$ cat config.mk
export PLATFORM = asap7
export DESIGN_NAME = mem_port_arbiter
export DESIGN_NICKNAME = d
export VERILOG_FILES = /design/src/rtl/mem_port_arbiter.sv
export SDC_FILE = /design/constraint.sdc
export NUM_CORES = 1
export LEC_CHECK = 0
export ABC_AREA = 1
export BUFFER_PORTS_ARGS = -buffer_cell BUFx2_ASAP7_75t_R
export CORE_ASPECT_RATIO = 0.5
export CORE_MARGIN = 1
export CORE_UTILIZATION = 60
export CORNER = BC
export CTS_CLUSTER_DIAMETER = 10
export DETAILED_ROUTE_END_ITERATION = 10
export PLACE_DENSITY = 0.85
export SLEW_MARGIN = 40
export SYNTH_ARGS = -nofsm -noshare
export SYNTH_HDL_FRONTEND = slang
export SYNTH_SLANG_ARGS = --single-unit
$ cat constraint.sdc
# times in ps, capacitances in fF
create_clock -name clk -period 480 [get_ports clk]
set_input_delay 48 -clock clk [delete_from_list [all_inputs] [get_ports clk]]
set_output_delay 48 -clock clk [all_outputs]
set_load 10 [all_outputs]
$ cat src/rtl/mem_port_arbiter.sv
// Round-robin arbiter sharing the byte-wide memory port between fetch and LSB.
// Serialises word/half/byte requests into per-byte accesses, little-endian.
module mem_port_arbiter #(
    parameter int         ADDR_W = 32,
    parameter logic [1:0] IO_HI  = 2'b11
) (
    input  logic              clk,
    input  logic              clear,
    input  logic              flush,
    input  logic              if_req,
    input  logic [ADDR_W-1:0] if_addr,
    output logic [31:0]       if_data,
    output logic              if_ready,
    input  logic              lsb_req,
    input  logic              lsb_we,
    input  logic [1:0]        lsb_size,
    input  logic [ADDR_W-1:0] lsb_addr,
    input  logic [31:0]       lsb_wdata,
    output logic [31:0]       lsb_rdata,
    output logic              lsb_ready,
    input  logic              io_buffer_full,
    input  logic [7:0]        mem_din,
    output logic [7:0]        mem_dout,
    output logic [ADDR_W-1:0] mem_a,
    output logic              mem_wr
);

    typedef enum logic [1:0] {
        S_IDLE,
        S_READ,
        S_WRITE
    } state_t;

    state_t            state_q, state_d;
    logic              if_pend_q, if_pend_d;
    logic [ADDR_W-1:0] if_addr_q, if_addr_d;
    logic              lsb_pend_q, lsb_pend_d;
    logic              lsb_we_q, lsb_we_d;
    logic [1:0]        lsb_size_q, lsb_size_d;
    logic [ADDR_W-1:0] lsb_addr_q, lsb_addr_d;
    logic [31:0]       lsb_wdata_q, lsb_wdata_d;
    logic              last_grant_q, last_grant_d;
    logic              cur_lsb_q, cur_lsb_d;
    logic [2:0]        cnt_q, cnt_d;
    logic [31:0]       asm_q, asm_d;
    logic [ADDR_W-1:0] mem_a_q, mem_a_d;
    logic [7:0]        mem_dout_q, mem_dout_d;
    logic              mem_wr_q, mem_wr_d;
    logic              if_ready_q, if_ready_d;
    logic [31:0]       if_data_q, if_data_d;
    logic              lsb_ready_q, lsb_ready_d;
    logic [31:0]       lsb_rdata_q, lsb_rdata_d;

    logic [ADDR_W-1:0] base;
    logic [ADDR_W-1:0] next_a;
    logic [2:0]        n_cur;
    logic [1:0]        bidx;
    logic              if_busy, lsb_busy;
    logic              if_cand, lsb_cand;
    logic              grant_lsb, grant_if;

    always_comb begin
        state_d      = state_q;
        if_pend_d    = if_pend_q;
        if_addr_d    = if_addr_q;
        lsb_pend_d   = lsb_pend_q;
        lsb_we_d     = lsb_we_q;
        lsb_size_d   = lsb_size_q;
        lsb_addr_d   = lsb_addr_q;
        lsb_wdata_d  = lsb_wdata_q;
        last_grant_d = last_grant_q;
        cur_lsb_d    = cur_lsb_q;
        cnt_d        = cnt_q;
        asm_d        = asm_q;
        mem_a_d      = mem_a_q;
        mem_dout_d   = mem_dout_q;
        mem_wr_d     = mem_wr_q;
        if_ready_d   = 1'b0;
        if_data_d    = '0;
        lsb_ready_d  = 1'b0;
        lsb_rdata_d  = '0;

        if_busy   = (state_q != S_IDLE) && !cur_lsb_q;
        lsb_busy  = (state_q != S_IDLE) && cur_lsb_q;
        if_cand   = 1'b0;
        lsb_cand  = 1'b0;
        grant_lsb = 1'b0;
        grant_if  = 1'b0;

        unique case (lsb_size_q)
            2'b00:   n_cur = 3'd1;
            2'b01:   n_cur = 3'd2;
            default: n_cur = 3'd4;
        endcase
        if (!cur_lsb_q) n_cur = 3'd4;

        base   = cur_lsb_q ? lsb_addr_q : if_addr_q;
        next_a = base + {{(ADDR_W-3){1'b0}}, cnt_q};
        bidx   = cnt_q[1:0] - 2'd1;

        // Pulses land in the pend registers first so IDLE can grant them same-edge
        if (if_req && !if_pend_q && !if_busy) begin
            if_pend_d = 1'b1;
            if_addr_d = if_addr;
        end
        if (flush) if_pend_d = 1'b0;
        if (lsb_req && !lsb_pend_q && !lsb_busy) begin
            lsb_pend_d  = 1'b1;
            lsb_we_d    = lsb_we;
            lsb_size_d  = lsb_size;
            lsb_addr_d  = lsb_addr;
            lsb_wdata_d = lsb_wdata;
        end

        unique case (state_q)
            S_IDLE: begin
                if_cand   = if_pend_d;
                lsb_cand  = lsb_pend_d &&
                            !(lsb_we_d && lsb_addr_d[17:16] == IO_HI && io_buffer_full);
                grant_lsb = lsb_cand && (!if_cand || !last_grant_q);
                grant_if  = if_cand && !grant_lsb;
                if (grant_lsb) begin
                    lsb_pend_d   = 1'b0;
                    cur_lsb_d    = 1'b1;
                    last_grant_d = 1'b1;
                    mem_a_d      = lsb_addr_d;
                    cnt_d        = 3'd1;
                    asm_d        = '0;
                    if (lsb_we_d) begin
                        mem_wr_d   = 1'b1;
                        mem_dout_d = lsb_wdata_d[7:0];
                        state_d    = S_WRITE;
                    end else begin
                        state_d = S_READ;
                    end
                end else if (grant_if) begin
                    if_pend_d    = 1'b0;
                    cur_lsb_d    = 1'b0;
                    last_grant_d = 1'b0;
                    mem_a_d      = if_addr_d;
                    cnt_d        = 3'd1;
                    asm_d        = '0;
                    state_d      = S_READ;
                end
            end
            S_READ: begin
                if (flush && !cur_lsb_q) begin
                    state_d = S_IDLE;
                    mem_a_d = '0;
                end else begin
                    asm_d[{bidx, 3'b000} +: 8] = mem_din;
                    if (cnt_q < n_cur) begin
                        mem_a_d = next_a;
                        cnt_d   = cnt_q + 3'd1;
                    end else begin
                        state_d = S_IDLE;
                        mem_a_d = '0;
                        if (cur_lsb_q) begin
                            lsb_ready_d = 1'b1;
                            lsb_rdata_d = asm_d;
                        end else begin
                            if_ready_d = 1'b1;
                            if_data_d  = asm_d;
                        end
                    end
                end
            end
            S_WRITE: begin
                if (cnt_q < n_cur) begin
                    mem_a_d    = next_a;
                    mem_dout_d = lsb_wdata_q[{cnt_q[1:0], 3'b000} +: 8];
                    cnt_d      = cnt_q + 3'd1;
                end else begin
                    state_d     = S_IDLE;
                    mem_wr_d    = 1'b0;
                    mem_a_d     = '0;
                    mem_dout_d  = '0;
                    lsb_ready_d = 1'b1;
                end
            end
            default: state_d = S_IDLE;
        endcase
    end

    always_ff @(posedge clk) begin
        if (clear) begin
            state_q      <= S_IDLE;
            if_pend_q    <= 1'b0;
            if_addr_q    <= '0;
            lsb_pend_q   <= 1'b0;
            lsb_we_q     <= 1'b0;
            lsb_size_q   <= '0;
            lsb_addr_q   <= '0;
            lsb_wdata_q  <= '0;
            last_grant_q <= 1'b0;
            cur_lsb_q    <= 1'b0;
            cnt_q        <= '0;
            asm_q        <= '0;
            mem_a_q      <= '0;
            mem_dout_q   <= '0;
            mem_wr_q     <= 1'b0;
            if_ready_q   <= 1'b0;
            if_data_q    <= '0;
            lsb_ready_q  <= 1'b0;
            lsb_rdata_q  <= '0;
        end else begin
            state_q      <= state_d;
            if_pend_q    <= if_pend_d;
            if_addr_q    <= if_addr_d;
            lsb_pend_q   <= lsb_pend_d;
            lsb_we_q     <= lsb_we_d;
            lsb_size_q   <= lsb_size_d;
            lsb_addr_q   <= lsb_addr_d;
            lsb_wdata_q  <= lsb_wdata_d;
            last_grant_q <= last_grant_d;
            cur_lsb_q    <= cur_lsb_d;
            cnt_q        <= cnt_d;
            asm_q        <= asm_d;
            mem_a_q      <= mem_a_d;
            mem_dout_q   <= mem_dout_d;
            mem_wr_q     <= mem_wr_d;
            if_ready_q   <= if_ready_d;
            if_data_q    <= if_data_d;
            lsb_ready_q  <= lsb_ready_d;
            lsb_rdata_q  <= lsb_rdata_d;
        end
    end

    assign if_data   = if_data_q;
    assign if_ready  = if_ready_q;
    assign lsb_rdata = lsb_rdata_q;
    assign lsb_ready = lsb_ready_q;
    assign mem_dout  = mem_dout_q;
    assign mem_a     = mem_a_q;
    assign mem_wr    = mem_wr_q;

endmodule

After elaboration in Yosys (flattened, before gate mapping)
Index checks and enable logic that the tools add are counted.
{"block": "op_classes", "mux": 52, "n_reduce_logical": 37, "addsub": 4, "shift": 3, "n_lt_le_gt_ge": 1, "eq_ne": 9, "n_bitwise": 2}
{"cell": "$mux 32", "count": 10}
{"cell": "$pmux 32 s3", "count": 1}
{"cell": "$pmux 32 s2", "count": 1}
{"cell": "$add 32x3->32", "count": 1}
{"cell": "$bwmux 32", "count": 1}
{"cell": "$mux 8", "count": 4}
{"cell": "$shift 8x7->32 const A", "count": 1}
{"cell": "$shiftx 32x6->8", "count": 1}
{"cell": "$shiftx 8x7->32", "count": 1}
{"cell": "$mux 1", "count": 19}
{"cell": "$pmux 8 s2", "count": 1}
{"cell": "$mux 3", "count": 5}
{"cell": "$logic_and 1x1->1", "count": 12}
{"cell": "$mux 2", "count": 5}
{"cell": "$reduce_or 5->1", "count": 2}
{"cell": "$pmux 3 s3", "count": 1}
{"cell": "$reduce_and 3->1", "count": 3}
{"cell": "$logic_not 1->1", "count": 8}
{"cell": "$ne 2x2->1 const B", "count": 4}
{"cell": "$reduce_bool 2->1", "count": 4}
{"cell": "$neg 5->7", "count": 1}
{"cell": "$pmux 2 s3", "count": 1}
{"cell": "$pmux 3 s2", "count": 1}
{"cell": "$eq 2x1->1 const B", "count": 2}
{"cell": "13 further kinds", "count": 18}
{"block": "word_totals", "wordCells": 127, "input_bits": 113, "regBits": 246, "out_inout_bits": 107}

Depth between registers and ports, before layout
{"block": "logic_depth", "depth_word": 16, "mapped_depth": 14, "ltp_nobuf": 13}

Worst setup path after synthesis
OpenSTA, ideal clock, no wires.
{"block": "synth_path", "kind": "flip-flop to flip-flop", "from": "reg state_q[1]", "to": "reg mem_a_q[10] (netlist: mem_a[10])", "arrival_ps": 274.6, "stages_incl_launch_ff": 14, "period_less_slack_ps": 289.8, "n_path_buf": 2, "required_ps": 464.8, "path_slack_ps": 190.2, "setup_ps": 15.2, "cell_sequence": "DFFHQNx1 -> BUFx2 -> NAND2x2 -> AOI21x1 -> NOR2x1 -> AOI21x1 -> INVx1 -> NAND2x1 -> OAI21x1 -> AOI21x1 -> NOR2x1 -> BUFx3 -> AO21x1 -> NOR2x1"}
{"block": "synth_between", "elab_chain_len": 15, "word_cells_on_any_way": 32, "classes_between": "eq/ne (4); mux (9); reduce/logical (19)"}
{"element": "start: declaration", "line": "34", "source": "state_t state_q, state_d;"}
{"element": "start signal: assignment", "line": "207", "source": "state_q <= state_d;"}
{"element": "$reduce_bool 2->1", "line": "83, 84"}
{"element": "$logic_and 1x1->1", "line": "84", "source": "lsb_busy = (state_q != S_IDLE) && cur_lsb_q;"}
{"element": "$logic_not 1->1", "line": "107", "source": "if (lsb_req && !lsb_pend_q && !lsb_busy) begin"}
{"element": "$logic_and 1x1->1", "line": "107"}
{"element": "$mux 32", "line": "107"}
{"element": "$eq 2x2->1", "line": "119", "source": "!(lsb_we_d && lsb_addr_d[17:16] == IO_HI && io_buffer_full);"}
{"element": "$logic_and 1x1->1 (2 in a row)", "line": "119"}
{"element": "$logic_not 1->1", "line": "119"}
{"element": "$logic_and 1x1->1", "line": "118", "source": "lsb_cand = lsb_pend_d &&"}
{"element": "$logic_and 1x1->1", "line": "120", "source": "grant_lsb = lsb_cand && (!if_cand || !last_grant_q);"}
{"element": "$logic_not 1->1", "line": "121", "source": "grant_if = if_cand && !grant_lsb;"}
{"element": "$logic_and 1x1->1", "line": "121"}
{"element": "$ne 3x3->1 (no source line)"}
{"element": "$reduce_and 2->1 (no source line)"}
{"element": "end signal: assignment", "line": "219", "source": "mem_a_q <= mem_a_d;"}
{"element": "end: declaration", "line": "46", "source": "logic [ADDR_W-1:0] mem_a_q, mem_a_d;"}
Parallel ways exist; a longest one is shown, timed or not. The select of a mux whose other input is x is not followed.
A chain may end at the register's enable or synchronous reset.

Worst setup path after layout
{"block": "layout_path", "from": "reg state_q[1]", "to": "reg mem_dout_q[3] (netlist: mem_dout[3])"}
{"block": "layout_between", "elab_chain_len": 13, "word_cells_on_any_way": 30, "classes_between": "eq/ne (4); mux (9); reduce/logical (17)"}
{"element": "$reduce_bool 2->1", "line": "83, 84"}
{"element": "$logic_and 1x1->1", "line": "84"}
{"element": "$logic_not 1->1", "line": "107"}
{"element": "$logic_and 1x1->1", "line": "107"}
{"element": "$mux 32", "line": "107"}
{"element": "$eq 2x2->1", "line": "119"}
{"element": "$logic_and 1x1->1 (2 in a row)", "line": "119"}
{"element": "$logic_not 1->1", "line": "119"}
{"element": "$logic_and 1x1->1", "line": "118"}
{"element": "$logic_and 1x1->1", "line": "120"}
{"element": "$ne 2x2->1 (no source line)"}
{"element": "$reduce_and 3->1 (no source line)"}
{"element": "end signal: assignment", "line": "220", "source": "mem_dout_q <= mem_dout_d;"}
{"element": "end: declaration", "line": "47", "source": "logic [7:0] mem_dout_q, mem_dout_d;"}
Parallel ways exist; a longest one is shown, timed or not. The select of a mux whose other input is x is not followed.

==> reports/summary.txt <==
Routed Antenna Nets -> 0
Clock Pin Slew Worst Setup and Hold Paths -> 16 ps
Syn Nets -> 1684
Slew Viols, Final -> 0
Post-DP Area -> 202.0 um2
Leak pwr -> 0.1200 uW
Setup bufs post-CTS -> 0
Worst-Skew Late Latency -> 63 ps
TritonCTS clock tree -> built
WL/cell -> 2.146 um
Critical Path RT -> 526 ps
Core Area -> 310.5 um2
Final worst path period need -> 406.5 ps
Global-route wire length before repair -> 6237 um
RR Startpoint -> state_q[1]
DIE WIDTH -> 27.04 um
Total Power -> 3793 uW
Gr usage total -> 12.02%
Reg2reg path depth -> 10
Starting density of the core -> 60.56%
FF-to-FF End -> mem_dout[3]
Fill count -> 1606
Pre-antenna DRT Iters -> 4
Clock skew -> 7.091 ps
Arr. time, crit path -> 452 ps
Clock Root Buffer -> BUFx8
Height of the die -> 14.52 um
I/O Pins -> 220
Die area -> 392.5 um2
Register area share after synthesis -> 38.15%
Global route total overflow -> 0
Max_slew headroom -> 47.77%
Yosys cell types -> 27
Commonest non-fill, non-tap cells in the layout -> 294 x NOR2x1, 245 x DFFHQNx1, 232 x BUFx2
Largest net degree at the start of global routing -> 51
Flop-to-flop setup slack -> 74 ps
Layout net count -> 1860
Most common cell after layout, fill and taps aside -> NOR2x1
Vias in the first global route -> 12898
#FFs+latches synth -> 246
Resized cells post-CTS -> 0
Final hold slack -> 0.6929 ps
Synthesis-to-layout area growth -> 10.46%
WS Path Type -> reg2reg
Critical Path Start Type -> flip-flop
PortBufs -> 219
Hpwl dp -> 2908 um
Crit. End Element -> flip-flop
Max IR drop VDD -> 5.572 mV
Vias per cell -> 7.352
Final instance area -> 207.7 um2
Post-layout util -> 66.89%
Hold WC Path Type -> in2reg
Hold Path Stages -> 2
Syn Inst Count -> 1571
Drc violations -> 0
Status -> finished clean
CTS max path bufs -> 3
Number of setup violations in the final report -> 0
Power per cell area -> 18260 mW/mm2
Period utilization -> 84.68%
Post-Synthesis Cell Area -> 188.1 um2
Worst Tran Pin Value -> 167.1 ps
GPL Wtd Cong -> 0.5818
Ant diodes -> 0
RSZ-0062 raised after global routing -> false
Mean Syn Cell Area -> 0.1197 um2
Inserted Clock Buffers -> 13
Fmax -> 2460 MHz
Drt total wl -> 3955 um
Synthesis Warnings -> 1
Start point of the worst hold path -> lsb_wdata[10]
Clock sink count -> 246
Max-cap violations -> 0
Final Hold Viols -> 0
Share of post-route cells with drive strength above 1 -> 26.67%
Worst-path maximum fanout -> 31
Hold Buf Count CTS -> 8
H-tree depth -> 1
# rows -> 46
Via count -> 13550
TNS Setup -> 0 ps
Hold EP -> lsb_wdata_q[10]
Initial DRC Count -> 249
[report_power, final]
| group | switching (uW) | internal, uW |
|---|---|---|
| clock | 268 | 256 |
| combinational | 1340 | 791 |
| sequential | 84.2 | 1050 |
| total | 1700 | 2100 |
[stage by stage]
stage | worst slack, ps | std cells
after floorplan | 190.2 | 1571
after global placement | 92.82 | 1812
after detailed placement | 81.72 | 1812
after CTS | 80.39 | 1839
after global routing | 62.20 | 1843
final | 73.55 | 1843
[registers in the layout, summed over array words and instances (netlist names)]
signal and cells:
cnt_q 3, if_ready 1, lsb_rdata 32, if_data 32, mem_wr 1, if_addr_q 32, if_pend_q 1, lsb_size_q 2
cur_lsb_q 1, asm_q 32, state_q 2, lsb_ready 1, mem_dout 8, lsb_addr_q 32, lsb_wdata_q 32, lsb_pend_q 1
mem_a 32, lsb_we_q 1
[area by class of cell]
cell class,count,area (um2),area share (%)
multi-input cells,1019,100.1,48.18
flip-flops and latches,246,71.75,34.54
well taps,92,2.683,1.292
clock buffers,15,4.243,2.043
inverters,215,9.462,4.555
repair buffers,252,18.91,9.104
clock inverters,4,0.5978,0.2878
[cells in the mapped netlist (all sizes together)]
cell	n	area share, %
AND2	71	3.3
AND3	15	0.70
AND4	3	0.16
AO21	155	7.2
AO22	16	1.1
AO221	8	0.62
AOI21	107	6.6
AOI211	1	0.093
BUF	91	3.6
DFFHQN	246	38
INV	215	5.0
NAND2	149	7.0
NAND3	13	1.1
NOR2	294	14
NOR3	3	0.26
OA21	74	4.0
OA211	4	0.25
OA22	32	2.5
OAI21	64	4.0
OR2	4	0.19
OR3	1	0.047
OR4	1	0.054
XOR2	4	0.34
[per-layer routing]
layer | up-vias | track usage [%] | routed length [um]
M7 | - | 0 | 0
M6 | 0 | 0 | 0
M5 | 0 | 3.114 | 192
M4 | 201 | 2.516 | 399
M3 | 840 | 26.04 | 1993
M2 | 7178 | 26.31 | 1369
M1 | 5331 | - | -
[worst max path at each step]
stage                     from          end  slack (ps)  cells after the start
CTS                 state_q[1]  mem_dout[2]          80                     10
floorplan           state_q[1]    mem_a[10]         190                     13
finish              state_q[1]  mem_dout[3]          74                     10
detailed placement  state_q[1]  mem_dout[5]          82                     10
global placement    state_q[1]  mem_dout[5]          93                     10
global route        state_q[1]    mem_a[17]          62                     11
[cell families after synthesis]
group	Yosys count	synth area share (%)
flops	246	38.15
xor+xnor	4	0.3411
simple gates	554	26.48
compound gates	461	26.39
buf+inv	306	8.637
[worst max-delay path, stage by stage (launching register included)]
cell      delay [ps]
DFFHQNx1          55
NAND2x2           26
AOI21x1           40
INVx2             59
NAND2x1           14
AO21x1            21
OAI21x1           18
NOR2x1            62
AOI21x1           59
OAI21x1           15
AOI21x1            9
Power figures use the tool's default switching activity.
